### config.mk
export PLATFORM = ihp-sg13g2
export DESIGN_NAME = osc_freq_meter
export DESIGN_NICKNAME = d
export VERILOG_FILES = /design/src/rtl/osc_pkg.sv /design/src/rtl/osc_udiv.sv /design/src/rtl/osc_freq_meter.sv
export SDC_FILE = /design/constraint.sdc
export NUM_CORES = 1
export LEC_CHECK = 0
export ABC_AREA = 1
export BUFFER_PORTS_ARGS = -buffer_cell sg13g2_buf_4
export CORE_MARGIN = 25
export CORE_UTILIZATION = 61
export CTS_CLUSTER_SIZE = 8
export DETAILED_ROUTE_END_ITERATION = 7
export PLACE_DENSITY = 0.83
export RECOVER_POWER = 50
export SLEW_MARGIN = 10
export SYNTH_ARGS = -nofsm -noshare
export SYNTH_HDL_FRONTEND = slang
export SYNTH_SLANG_ARGS = --single-unit
### constraint.sdc
create_clock -name clk -period 3.3 [get_ports clk]
set_clock_uncertainty 0.15 [all_clocks]
set_input_delay 0.495 -clock clk [delete_from_list [all_inputs] [get_ports clk]]
set_output_delay 0.495 -clock clk [all_outputs]
set_load 0.01 [all_outputs]
### src/rtl/osc_pkg.sv
// osc_pkg: shared types and constants for the oscillator frequency meter.
//   osc_state_e  - measurement FSM states (SEEK / MEASURE / DIVIDE)
//   CLK_HZ_DEF   - default system clock rate in Hz
//   FREQ_W, SAMPLE_W, DIV_W, FREQ_MAX - datapath widths and output ceiling
//   sat_freq()   - clamps a divider quotient to the 12-bit Hz code
package osc_pkg;

    typedef enum logic [1:0] {
        SEEK    = 2'd0,
        MEASURE = 2'd1,
        DIVIDE  = 2'd2
    } osc_state_e;

    localparam int              CLK_HZ_DEF = 1000000;
    localparam int              FREQ_W     = 12;
    localparam int              SAMPLE_W   = 16;
    localparam int              DIV_W      = 21;
    localparam logic [FREQ_W-1:0] FREQ_MAX = 12'd4095;

    // Quotients above the 12-bit range report the ceiling code.
    function automatic logic [FREQ_W-1:0] sat_freq(input logic [DIV_W-1:0] q);
        logic [FREQ_W-1:0] r;
        if (q > {{(DIV_W-FREQ_W){1'b0}}, FREQ_MAX}) begin
            r = FREQ_MAX;
        end else begin
            r = q[FREQ_W-1:0];
        end
        return r;
    endfunction

endpackage

### src/rtl/osc_udiv.sv
// osc_udiv: sequential restoring unsigned divider, one quotient bit per clock.
//   clk, rst_n - clock, asynchronous active-low reset (aborts a division)
//   start      - load dividend/divisor and begin (accepted when idle)
//   dividend   - W-bit numerator
//   divisor    - W-bit denominator; zero yields an all-ones quotient
//   busy       - high while quotient bits are being produced
//   done       - one-cycle pulse in the cycle after the last bit
//   quotient   - result, valid while done is high and held until next start
module osc_udiv #(
    parameter int W = 21
) (
    input  logic         clk,
    input  logic         rst_n,
    input  logic         start,
    input  logic [W-1:0] dividend,
    input  logic [W-1:0] divisor,
    output logic         busy,
    output logic         done,
    output logic [W-1:0] quotient
);

    localparam int CNT_W = $clog2(W + 1);

    logic [W-1:0]     rem_r;
    logic [W-1:0]     quo_r;
    logic [W-1:0]     div_r;
    logic [CNT_W-1:0] bit_cnt_r;
    logic             busy_r;
    logic             done_r;

    logic [W:0]       shift_s;
    logic [W-1:0]     diff_s;
    logic             ge_s;

    // Trial subtraction: shift next dividend bit into the partial remainder.
    // The true difference is below 2^W whenever it is used, so W bits suffice.
    always_comb begin
        shift_s = {rem_r, quo_r[W-1]};
        ge_s    = (shift_s >= {1'b0, div_r});
        diff_s  = shift_s[W-1:0] - div_r;
    end

    // Division state: load on start, then one restoring step per clock.
    always_ff @(posedge clk or negedge rst_n) begin
        if (!rst_n) begin
            rem_r     <= '0;
            quo_r     <= '0;
            div_r     <= '0;
            bit_cnt_r <= '0;
            busy_r    <= 1'b0;
            done_r    <= 1'b0;
        end else begin
            done_r <= 1'b0;
            if (start && !busy_r) begin
                rem_r     <= '0;
                quo_r     <= dividend;
                div_r     <= divisor;
                bit_cnt_r <= CNT_W'(W);
                busy_r    <= 1'b1;
            end else if (busy_r) begin
                if (ge_s) begin
                    rem_r <= diff_s;
                    quo_r <= {quo_r[W-2:0], 1'b1};
                end else begin
                    rem_r <= shift_s[W-1:0];
                    quo_r <= {quo_r[W-2:0], 1'b0};
                end
                bit_cnt_r <= bit_cnt_r - CNT_W'(1);
                if (bit_cnt_r == CNT_W'(1)) begin
                    busy_r <= 1'b0;
                    done_r <= 1'b1;
                end else begin
                    busy_r <= 1'b1;
                end
            end else begin
                busy_r <= 1'b0;
            end
        end
    end

    assign busy     = busy_r;
    assign done     = done_r;
    assign quotient = quo_r;

endmodule

### src/rtl/osc_freq_meter.sv
// osc_freq_meter: measures the fundamental of a signed sample stream via
// hysteretic upward zero crossings and reports it as a 12-bit Hz code.
//   clk, rst_n    - system clock, asynchronous active-low reset
//   sample_valid  - sample qualifies this cycle
//   sample        - 16-bit signed input
//   freq          - rounded, saturated frequency in Hz
//   freq_valid    - one-cycle pulse when freq updates
//   period        - last measured period in clocks
//   locked        - a full period has been measured since reset/timeout
//   timeout       - one-cycle pulse when the period counter saturates
// Parameters: CLK_HZ (< 2^20), PERIOD_W (<= DIV_W), HYST (arming magnitude).
module osc_freq_meter
    import osc_pkg::*;
#(
    parameter int CLK_HZ   = CLK_HZ_DEF,
    parameter int PERIOD_W = 20,
    parameter int HYST     = 256
) (
    input  logic                clk,
    input  logic                rst_n,
    input  logic                sample_valid,
    input  logic [15:0]         sample,
    output logic [11:0]         freq,
    output logic                freq_valid,
    output logic [PERIOD_W-1:0] period,
    output logic                locked,
    output logic                timeout
);

    localparam logic signed [SAMPLE_W-1:0] NEG_HYST_C = SAMPLE_W'(-HYST);
    localparam logic [PERIOD_W-1:0]        CNT_MAX_C  = '1;
    localparam logic [PERIOD_W-1:0]        CNT_PRE_C  = CNT_MAX_C - PERIOD_W'(1);

    osc_state_e           state_r;
    logic                 armed_r;
    logic [PERIOD_W-1:0]  cnt_r;
    logic                 pending_r;
    logic                 to_r;          // timeout seen while a division runs
    logic [FREQ_W-1:0]    freq_r;
    logic                 freq_valid_r;
    logic [PERIOD_W-1:0]  period_r;
    logic                 locked_r;
    logic                 timeout_r;

    logic signed [SAMPLE_W-1:0] sample_s;
    logic                 arm_s;
    logic                 cross_s;
    logic                 sat_s;
    logic                 div_start_s;
    logic [PERIOD_W-1:0]  div_divisor_s;
    logic [DIV_W-1:0]     div_dividend_s;
    logic                 div_busy_s;
    logic                 div_done_s;
    logic [DIV_W-1:0]     div_quot_s;

    assign sample_s = $signed(sample);

    // Arm well below zero, fire on the first non-negative sample afterwards.
    // The two conditions are disjoint in sign, so they never coincide.
    always_comb begin
        arm_s   = sample_valid && (sample_s <= NEG_HYST_C);
        cross_s = armed_r && sample_valid && (sample_s[SAMPLE_W-1] == 1'b0);
        // Saturation event is the edge on which cnt reaches its maximum.
        sat_s   = !cross_s && (cnt_r == CNT_PRE_C);
    end

    // Arming flag and free-running period counter.
    always_ff @(posedge clk or negedge rst_n) begin
        if (!rst_n) begin
            armed_r <= 1'b0;
            cnt_r   <= '0;
        end else begin
            if (cross_s) begin
                armed_r <= 1'b0;
            end else if (arm_s) begin
                armed_r <= 1'b1;
            end else begin
                armed_r <= armed_r;
            end
            if (cross_s) begin
                cnt_r <= PERIOD_W'(1);
            end else if (cnt_r != CNT_MAX_C) begin
                cnt_r <= cnt_r + PERIOD_W'(1);
            end else begin
                cnt_r <= cnt_r;
            end
        end
    end

    // Divider launch: a fresh period from cnt on a crossing, otherwise the
    // queued period when a result completes with one pending. A crossing on
    // the completion edge supersedes the queued value (latest period wins).
    always_comb begin
        div_start_s   = 1'b0;
        div_divisor_s = period_r;
        case (state_r)
            MEASURE: begin
                if (cross_s) begin
                    div_start_s   = 1'b1;
                    div_divisor_s = cnt_r;
                end else begin
                    div_start_s = 1'b0;
                end
            end
            DIVIDE: begin
                if (div_done_s && !to_r && !sat_s) begin
                    if (cross_s) begin
                        div_start_s   = 1'b1;
                        div_divisor_s = cnt_r;
                    end else if (pending_r) begin
                        div_start_s = 1'b1;
                    end else begin
                        div_start_s = 1'b0;
                    end
                end else begin
                    div_start_s = 1'b0;
                end
            end
            default: begin
                div_start_s = 1'b0;
            end
        endcase
        // Adding half the period before dividing rounds to nearest.
        div_dividend_s = DIV_W'(CLK_HZ) + DIV_W'(div_divisor_s >> 1);
    end

    osc_udiv #(
        .W (DIV_W)
    ) u_div (
        .clk      (clk),
        .rst_n    (rst_n),
        .start    (div_start_s && !div_busy_s),
        .dividend (div_dividend_s),
        .divisor  (DIV_W'(div_divisor_s)),
        .busy     (div_busy_s),
        .done     (div_done_s),
        .quotient (div_quot_s)
    );

    // Measurement FSM with registered outputs.
    always_ff @(posedge clk or negedge rst_n) begin
        if (!rst_n) begin
            state_r      <= SEEK;
            pending_r    <= 1'b0;
            to_r         <= 1'b0;
            freq_r       <= '0;
            freq_valid_r <= 1'b0;
            period_r     <= '0;
            locked_r     <= 1'b0;
            timeout_r    <= 1'b0;
        end else begin
            freq_valid_r <= 1'b0;
            timeout_r    <= 1'b0;
            case (state_r)
                SEEK: begin
                    if (cross_s) begin
                        state_r <= MEASURE;
                    end else begin
                        state_r <= SEEK;
                    end
                end
                MEASURE: begin
                    if (cross_s) begin
                        period_r <= cnt_r;
                        locked_r <= 1'b1;
                        state_r  <= DIVIDE;
                    end else if (sat_s) begin
                        timeout_r <= 1'b1;
                        locked_r  <= 1'b0;
                        state_r   <= SEEK;
                    end else begin
                        state_r <= MEASURE;
                    end
                end
                DIVIDE: begin
                    // After a timeout, later crossings no longer feed results.
                    if (cross_s && !to_r) begin
                        period_r <= cnt_r;
                    end else begin
                        period_r <= period_r;
                    end
                    if (sat_s) begin
                        timeout_r <= 1'b1;
                        locked_r  <= 1'b0;
                        pending_r <= 1'b0;
                        to_r      <= 1'b1;
                    end else begin
                        timeout_r <= 1'b0;
                    end
                    if (div_done_s) begin
                        freq_r       <= sat_freq(div_quot_s);
                        freq_valid_r <= 1'b1;
                        if (to_r || sat_s) begin
                            to_r      <= 1'b0;
                            pending_r <= 1'b0;
                            state_r   <= SEEK;
                        end else if (div_start_s) begin
                            pending_r <= 1'b0;
                            state_r   <= DIVIDE;
                        end else begin
                            state_r <= MEASURE;
                        end
                    end else if (cross_s && !to_r) begin
                        pending_r <= 1'b1;
                    end else begin
                        state_r <= DIVIDE;
                    end
                end
                default: begin
                    state_r <= SEEK;
                end
            endcase
        end
    end

    assign freq       = freq_r;
    assign freq_valid = freq_valid_r;
    assign period     = period_r;
    assign locked     = locked_r;
    assign timeout    = timeout_r;

endmodule
### Word-level counts from Yosys, hierarchy flattened

Index checks and enable logic that the tools add are counted.

* add/subtract/negate cells: 4
* multipliers: 0
* divide/modulo/power cells: 0
* order comparisons: 3
* equal/unequal tests: 7
* shift-type cells: 0
* multiplexer cells: 53
* bitwise logic cells: 1
* reduce and logical (&&, ||, !) cells: 21

Operators by type and width (count)
* two-way mux 21 bit: 5
* two-way mux 20 bit: 5
* one-hot mux 20 bit (2 select lines): 2
* two-way mux 1 bit: 29
* greater-or-equal comparator 22 x 20 -> 1 bit: 1
* adder 20 x 19 -> 21 bit, first input constant: 1
* greater-than comparator 21 x 12 -> 1 bit, second input constant: 1
* subtractor 21 x 20 -> 21 bit: 1
* adder 20 x 1 -> 20 bit, second input constant: 1
* == test 20 bit, second input constant: 1
* inequality test 20 bit, second input constant: 1
* less-or-equal comparator 16 x 9 -> 1 bit, second input constant: 1
* two-way mux 12 bit: 1
* two-way mux 2 bit: 5
* two-way mux 5 bit: 2
* logical AND 1 bit: 9
* nonzero test 2 bit: 4
* one-hot mux 1 bit (2 select lines): 3
* one-hot mux 2 bit (3 select lines): 1
* == test 5 x 1 -> 1 bit, second input constant: 1
* subtractor 5 x 1 -> 5 bit, second input constant: 1
* logical NOT 1 bit: 4
* AND reduction 2 bit: 2
* inequality test 3 x 2 -> 1 bit, second input constant: 1
* other kinds (6): 6

* flip-flop bits (word level): 129
* latch bits: 0
* bits in writable memories: 0
* memory bits (read-only): 0
* input port bits: 19
* output and inout port bits: 35
* word-level logic and storage cells: 105
* memories: 0

### Longest topological paths before layout

Gate-level depths: netlist of the first run.

* depth in word-level cells: 12
* depth in mapped cells: 29
* gate-level depth less buffers: 27

### Hierarchy

Synthesis of the first run repeated with hierarchy kept, for this count alone.

* cell total of the unflattened synthesis: 995
* area, all modules: 13654.6 um2

Modules (own cells, without submodules)
* osc_udiv: instances 1, cells an instance 503, area each 7217.7 um2, sequential area each 3429.2 um2
* osc_freq_meter: instances 1, cells an instance 492, area each 6437.0 um2, sequential area each 2939.3 um2

### Least setup slack after synthesis of the first run

Ideal clock, no wire load.

* kind: input-to-reg
* from: input sample[15]
* to: register u_div.quo_r[17], in the netlist u_div.quotient[17]
* setup time: 123 ps
* arrival time: 2277 ps
* data required time: 3027 ps
* path slack: 749 ps
* cell stages on the path: 23
* buffers on the path: 2
* path through: nor2_2 nand2_2 buf_8 inv_8 nor2_2 inv_2 nor4_2 nor2_2 nand2_2 nand2_2 buf_8 o21ai_1 nand3_1 nand2_2 nand2b_2 nor2_2 nand3b_1 nand2_2 nand2_2 nand3_1 nand2_1 o21ai_1 o21ai_1

* word-level cells in the longest chain between the ends: 11
* elaborated cells between the ends (all ways): 18
* classes of those cells: 1 x add/sub; 8 x mux; 1 x bitwise; 8 x reduce/logical

RTL lines
* start: declaration: RTL line osc_freq_meter.sv:22 `input logic [15:0] sample,`
* NOT 1 bit (*): RTL line osc_freq_meter.sv:62 `cross_s = armed_r && sample_valid && (sample_s[SAMPLE_W-1] == 1'b0);`
* logical AND 1 bit (*): RTL line osc_freq_meter.sv:62
* parallel branches: the longest is 9 deep, another holds adder 20 x 19 -> 21 bit
* end signal: assignment: RTL line osc_udiv.sv:56 `quo_r <= dividend;`
* end signal: assignment: RTL line osc_udiv.sv:63 `quo_r <= {quo_r[W-2:0], 1'b1};`
* end signal: assignment: RTL line osc_udiv.sv:66 `quo_r <= {quo_r[W-2:0], 1'b0};`
* end: declaration: RTL line osc_udiv.sv:25 `logic [W-1:0] quo_r;`

Mark *: on every way between the ends.
A chain may end at the register's enable or synchronous reset.

### Worst setup path after layout of the first run

* from: register state_r[1]
* to: register u_div.quo_r[20], in the netlist u_div.quotient[20]

* word-level cells in the longest chain between the ends: 5
* elaborated cells between the ends (all ways): 9
* classes of those cells: 1 x add/sub; 2 x eq/ne; 3 x mux; 3 x reduce/logical

RTL lines
* start: declaration: RTL line osc_freq_meter.sv:34 `osc_state_e state_r;`
* start signal: assignment: RTL line osc_freq_meter.sv:143 `state_r <= SEEK;`
* start signal: assignment: RTL line osc_freq_meter.sv:157 `state_r <= MEASURE;`
* start signal: assignment: RTL line osc_freq_meter.sv:159 `state_r <= SEEK;`
* parallel branches: the longest is 5 deep, another holds adder 20 x 19 -> 21 bit

Parallel ways; which one is timed is not known.

==> results.md, run 1 <==
* Status: finished, violations left
* Failing checks: max-fanout violations
* # setup viols final at 0
* Peak supply drop at 23.3 mV
* Share of cells above drive strength 1 at 9.27%
* CP Class: reg -> reg
* Switching power at 0.00252 W
* Combinational share of power at 33.7%
* Bufs on Longest Clock Path at 3
* Total GRT Usage at 9.32%
* Fmax at 352 MHz
* Setup TNS at 0 ps
* Minimum clock period after layout at 2840 ps
* Simple-gate portion of the synthesized area at 24.0%
* Via density at 6.30
* # fillers at 945
* Hold Path Depth at 1
* First-pass GRT wire length at 42.5 mm
* WL/cell at 24.4 um
* Row count at 38
* Initial drt markers at 500
* Leakage at 451 nW
* Largest stage delay on the critical path at 250 ps
* Routed WL at 26.6 mm
* Final period util at 86.2%
* Core area at 0.0210 mm^2
* Initial antenna violation count at 0
* Final instance area at 0.0156 mm^2
* Vias in the first global route at 6,688
* Reg2Reg Launch Point: state_r[1]
* Residual DRC at 0
* Synthesized area at 0.0132 mm^2
* Hold buffers post-CTS at 0
* Seq/Total Area, Yosys at 47.7%
* Final Non-Filler Cells at 1,090
* Via count at 6,865
* Synth Register Bits at 129
* Antenna-violating nets left at 0
* Post-DP HPWL at 19.4 mm
* CP Capture Type: register
* Metal3 wire length at 11.3 mm
* Fin util at 74.0%
* Largest delay share family, worst path: simple AND/OR/NAND/NOR gates
* Synthesized Nets at 977
* Critical Path AT at 2920 ps
* Crit. Startpoint: state_r[1]
* Detailed Routing Iterations Pass 1 at 5
* Max-fanout violation count at 1
* Post-synthesis compound-gate area fraction at 16.8%
* Int Power at 0.00552 W
* Crit path depth at 19
* Crit path buf inv count at 3
* Min Hold Slack at 136 ps
* Clk pwr share at 25.1%
* Post-synthesis xor/xnor area fraction at 2.74%
* Hold violation total from the final report at 0
* Total CTS buffers at 49
* PortBufs at 53
* Hold Crit Start: u_div.bit_cnt_r[3]
* Critical path's slowest cell: nor2_1
* Die ar. at 0.0389 mm^2
* WL Metal4 at 1.37 mm
* Fin. max-slew vios at 0
* Sum of routed wire segments on Metal2 at 14.0 mm
* CTS resizes at 0
* Maximum number of pins on one net before global-route repair at 17
* Average cell area after synthesis at 13.8 um^2
* GRT Residual Overflow at 0
* Switching part of the total power at 31.4%
* Worst skew pair latency at 370 ps
* Clock-pin slew on the worst setup and hold paths at 20 ps
* Startpoint Class: register
* I/O pin cnt at 54
* Dpl cells at 1,040
* Pin slew with the least headroom to its limit at 870 ps
* Post-CTS Setup Bufs at 0
* Pwr/cell area at 517 mW/mm^2
* R2R Setup Slk at 460 ps
* Yosys warns at 1
* Tapcells at 0
* Mux contribution to synthesized area at 0%
* CTS tree: built
* Hold Path Class: reg -> reg
* R2R depth at 19
* Cell mode on critical path: nand2_2
* RSZ-0062 raised after global routing: false
* H-tree depth at 5
* Max-Slew Margin vs Limit at 65.3%
* Yosys cell types at 32
* Synth Instances at 958
* Root Buffer: buf_8
* Crit-path cells: inv_1, nor2_1, inv_1, nor2_1, nand2_2, nand2_2, buf_1, nand2_1, o21ai_1, nand3_1, nand2_2, nand2b_2, nor2_2, nand3b_1, nand2_2, nand2_2, nand4_1, nand2_1, a22oi_1
* CTS Sinks at 129
* Die Ht at 197 um
* Starting Density at 63.0%
* Area growth syn-to-layout at 17.5%
* Largest family of logic cells by synthesized area: simple AND/OR/NAND/NOR gates
* Die Width at 197 um
* Worst-path maximum fanout at 8
* Placed cell area at 0.0141 mm^2
* # diodes at 0
* Seq pwr share at 41.1%
* Most used DFF post-synth: dfrbpq_1
* MaxCap Viol Count at 0
* Nets@finish at 1,110
* Critical path required time at 3370 ps
* Final GP Congestion at 0.528
[path summary, 6_finish.rpt]
kind | end
setup reg to reg | u_div.quotient[20]
hold / removal | u_div.done
setup / recovery | u_div.quotient[20]
hold reg to reg | u_div.done
min in group asynchronous | cnt_r[10]
max in group asynchronous | u_div.quotient[3]
[registers in the layout, summed over array words and instances, names as in the netlist, 2 cells and up]
name / cells
cnt_r: 20
period: 20
u_div.rem_r: 21
state_r: 2
u_div.quotient: 21
freq: 12
u_div.div_r: 20
u_div.bit_cnt_r: 5
[logic make-up after synthesis]
family | Yosys count
AND/OR/NAND/NOR | 396
AO/OA/AOI/OAI | 231
buffers and inverters | 177
flip-flops | 129
XOR/XNOR | 25
[Yosys cell counts (7+ instances only)]
cell	count	area (um^2)
dfrbpq_1	129	6320
a21oi_1	79	717
xnor2_1	19	276
nand2b_1	22	200
o21ai_1	98	889
nor2_1	85	617
nand2_1	192	1390
a22oi_1	38	412
nand3_1	40	363
nor3_1	12	109
nand2_2	7	76.2
buf_1	35	254
nor2b_1	8	72.6
inv_1	126	686
nor4_1	8	87.1
a21o_1	11	140
[power groups by stage]
stage | combinational (W) | clock, W | sequential (W)
floorplan | 0.00195 | 0 | 0.00326
global placement | 0.00261 | 0 | 0.00331
detailed placement | 0.00267 | 0 | 0.00332
CTS | 0.00274 | 0.00203 | 0.00331
global route | 0.00305 | 0.00210 | 0.00336
finish | 0.00271 | 0.00202 | 0.00331
[per-layer routing]
metal / vias up / part of all wire (%) / global-route usage, %
Metal5: - / 0.0075 / 0
Metal4: 2 / 5.1 / 0.102
Metal3: 243 / 42 / 14.1
Metal2: 3117 / 52 / 24.2
Metal1: 3503 / - / -
[per-stage QoR]
| step | power (W) | worst slack [ps] |
|---|---|---|
| 2_1_floorplan | 0.00521 | 749 |
| 3_3_place_gp | 0.00592 | 524 |
| 3_5_place_dp | 0.00599 | 388 |
| 4_1_cts | 0.00808 | 511 |
| 5_1_grt | 0.00851 | 190 |
| 6_report | 0.00804 | 455 |
[final cells by class]
| type | count | area (um^2) | share of cell area [%] |
|---|---|---|---|
| clock buffers | 49 | 1500 | 9.67 |
| inverters | 134 | 758 | 4.87 |
| repair buffers | 125 | 1200 | 7.70 |
| clock inverters | 1 | 5.44 | 0.0350 |
| multi-input cells | 652 | 5780 | 37.1 |
| flip-flops and latches | 129 | 6320 | 40.6 |
[cell usage in the layout, fill, tap and decap left out, types with 2 or more instances in the layout]
master         synthesis  final
buf_1                 35     85
nor2_2                 5      5
nor4_2                 2      2
nand2_1              192    192
xor2_1                 6      6
nor4_1                 8      8
nor2_1                85     85
a221oi_1               5      5
a21o_1                11     11
xnor2_1               19     19
nor3_1                12     12
nand4_1                6      6
dfrbpq_1             129    129
inv_2                  6      6
buf_16                 0     16
nand2b_1              22     22
inv_1                126    127
buf_8                  4     33
nand3_1               40     40
o21ai_1               98     98
buf_4                  0     29
nand2_2                7      7
dlygate4sd2_1          0     11
a21oi_1               79     79
nor2b_1                8      8
a22oi_1               38     38
and2_1                 4      4
Note: power is estimated with default switching activity, not from simulation.
==> inputs of run 2 (changes only) <==
- RECOVER_POWER: 50 -> unset
==> run 2 against run 1 <==
The flow still finishes with violations (max-fanout violations); worst setup slack gained 9.7 ps; sequential share of layout area down 0.25 points; via count about the same; non-clock buffer count stayed put; critical path type unchanged; highest routed layer unchanged.
==> results.md, run 2 (synthesis gave the netlist of run 1 again) <==
* Status: finished, violations left
* Failing checks: max-fanout violations
* Max-fanout violation count at 1 (unchanged)
* Pwr/cell area at 517 mW/mm^2 (about the same)
* First-pass GRT wire length at 42.5 mm (unchanged)
* WL/cell at 24.4 um (-0.15%)
* Hold Path Class: reg -> reg
* Total CTS buffers at 49 (unchanged)
* GRT Residual Overflow at 0 (unchanged)
* Largest delay share family, worst path: simple AND/OR/NAND/NOR gates
* Routed WL at 26.6 mm (-0.15%)
* # diodes at 0 (unchanged)
* Detailed Routing Iterations Pass 1 at 4 (-1)
* Final Non-Filler Cells at 1,090 (unchanged)
* Fin util at 74.5% (+0.46 points)
* Bufs on Longest Clock Path at 3 (unchanged)
* Starting Density at 63.0% (unchanged)
* Peak supply drop at 23.3 mV (about the same)
* Tapcells at 0 (unchanged)
* Setup WS pre-CTS at 388 ps (unchanged)
* CTS Sinks at 129 (unchanged)
* Crit-path cells: inv_1, nor2_1, inv_1, nor2_1, nand2_2, nand2_2, buf_1, nand2_1, o21ai_1, nand3_1, nand2_2, nand2b_2, nor2_2, nand3b_1, nand2_2, nand2_2, nand4_1, nand2_1, a22oi_1
* Maximum number of pins on one net before global-route repair at 17 (unchanged)
* Die ar. at 0.0389 mm^2 (unchanged)
* Fmax at 353 MHz (+0.34%)
* Residual DRC at 0 (unchanged)
* Final GP Congestion at 0.528 (unchanged)
* Post-CTS Setup Bufs at 0 (unchanged)
* Min Hold Slack at 135 ps (-1.57 ps)
* Antenna-violating nets left at 0 (unchanged)
* Share of cells above drive strength 1 at 11.6% (+2.3 points)
* Via density at 6.30 (about the same)
* # setup viols final at 0 (unchanged)
* CTS tree: built
* Post-DP HPWL at 19.4 mm (unchanged)
* Critical path required time at 3380 ps (about the same)
* RSZ-0062 raised after global routing: false
* Total GRT Usage at 9.32% (unchanged)
* H-tree depth at 5 (unchanged)
* CP Capture Type: register
* Max-Slew Margin vs Limit at 65.8% (+0.53 points)
* Clock-pin slew on the worst setup and hold paths at 20 ps (about the same)
* Root Buffer: buf_8
* CTS resizes at 0 (unchanged)
* Startpoint Class: register
* Row count at 38 (unchanged)
* Vias in the first global route at 6,688 (unchanged)
* Final period util at 85.9% (-0.29 points)
* Worst skew pair latency at 370 ps (about the same)
* Die Width at 197 um (unchanged)
* Critical Path AT at 2910 ps (about the same)
* Die Ht at 197 um (unchanged)
* Dpl cells at 1,040 (unchanged)
* Critical path's slowest cell: nor2_1
* Worst-path maximum fanout at 8 (unchanged)
* Core area at 0.0210 mm^2 (unchanged)
* Area growth syn-to-layout at 18.3%
* CP Class: reg -> reg
* Fin. max-slew vios at 0 (unchanged)
* Most frequent cells in the layout: 192 x nand2_1, 129 x dfrbpq_1, 127 x inv_1
* Hold violation total from the final report at 0 (unchanged)
* Pin slew with the least headroom to its limit at 857 ps (-13.3 ps)
* Post-route setup slack at 465 ps (+9.67 ps)
* Cell mode on critical path: nand2_2
* Hold buffers post-CTS at 0 (unchanged)
* Commonest non-fill, non-tap cell in the layout: nand2_1
* Initial antenna violation count at 0 (unchanged)
* Leakage at 450 nW (-0.12%)
* Setup TNS at 0 ps (unchanged)
* Minimum clock period after layout at 2830 ps (-9.67 ps)
* Initial drt markers at 478 (-4.4%)
* PortBufs at 53 (unchanged)
* Via count at 6,862 (-0.044%)
* MaxCap Viol Count at 0 (unchanged)
* Largest stage delay on the critical path at 250 ps (about the same)
* Crit path buf inv count at 3 (unchanged)
* I/O pin cnt at 54 (unchanged)
* Nets@finish at 1,110 (unchanged)
[run 2: changes by cell type in the layout (fill, tap and decap cells not counted)]
cell / change
buf_1: -14
buf_2: +1
buf_4: +24
dlygate4sd2_1: -11
[run 2: worst reg2reg max path: cells and delay by family (launching register included)]
kind            cells  stage delay (ps)
compound gates      2              190
flops               1              170
buf+inv             3              430
simple gates       14             1770
[run 2: path summary, 6_finish.rpt]
path / cells after the start / end / start / slack, ps
max: 19 / u_div.quotient[20] / state_r[1] / 470
min: 1 / u_div.done / u_div.bit_cnt_r[3] / 130
max reg2reg: 19 / u_div.quotient[20] / state_r[1] / 470
min reg2reg: 1 / u_div.done / u_div.bit_cnt_r[3] / 130
max in group asynchronous: 5 / u_div.quotient[7] / rst_n / 1940
min in group asynchronous: 1 / cnt_r[10] / rst_n / 200
[run 2: report_power, final]
part	internal, W	switching, W
sequential	0.00302	0.000295
combinational	0.00111	0.00165
clock	0.00143	0.000584
total	0.00556	0.00252
[run 2: layer usage]
metal / track usage, % / wire (um) / vias up
Metal3: 14.1 / 11300 / 251
Metal2: 24.2 / 13900 / 3107
Metal4: 0.102 / 1380 / 3
Metal5: 0 / 18 / -
Metal1: - / - / 3501
[run 2: stage by stage]
stage	instance area, um^2	power, W
floorplan	13200	0.00521
global placement	14100	0.00592
detailed placement	14100	0.00599
CTS	15700	0.00808
global route	15700	0.00856
finish	15700	0.00809
[run 2: layout make-up]
cell class | count | area (um^2)
Sequential cell | 129 | 6320
Multi-Input combinational cell | 652 | 5780
Fill cell | 934 | 5370
Clock buffer | 49 | 1500
Timing Repair Buffer | 125 | 1290
Inverter | 134 | 758
Clock inverter | 1 | 5.44
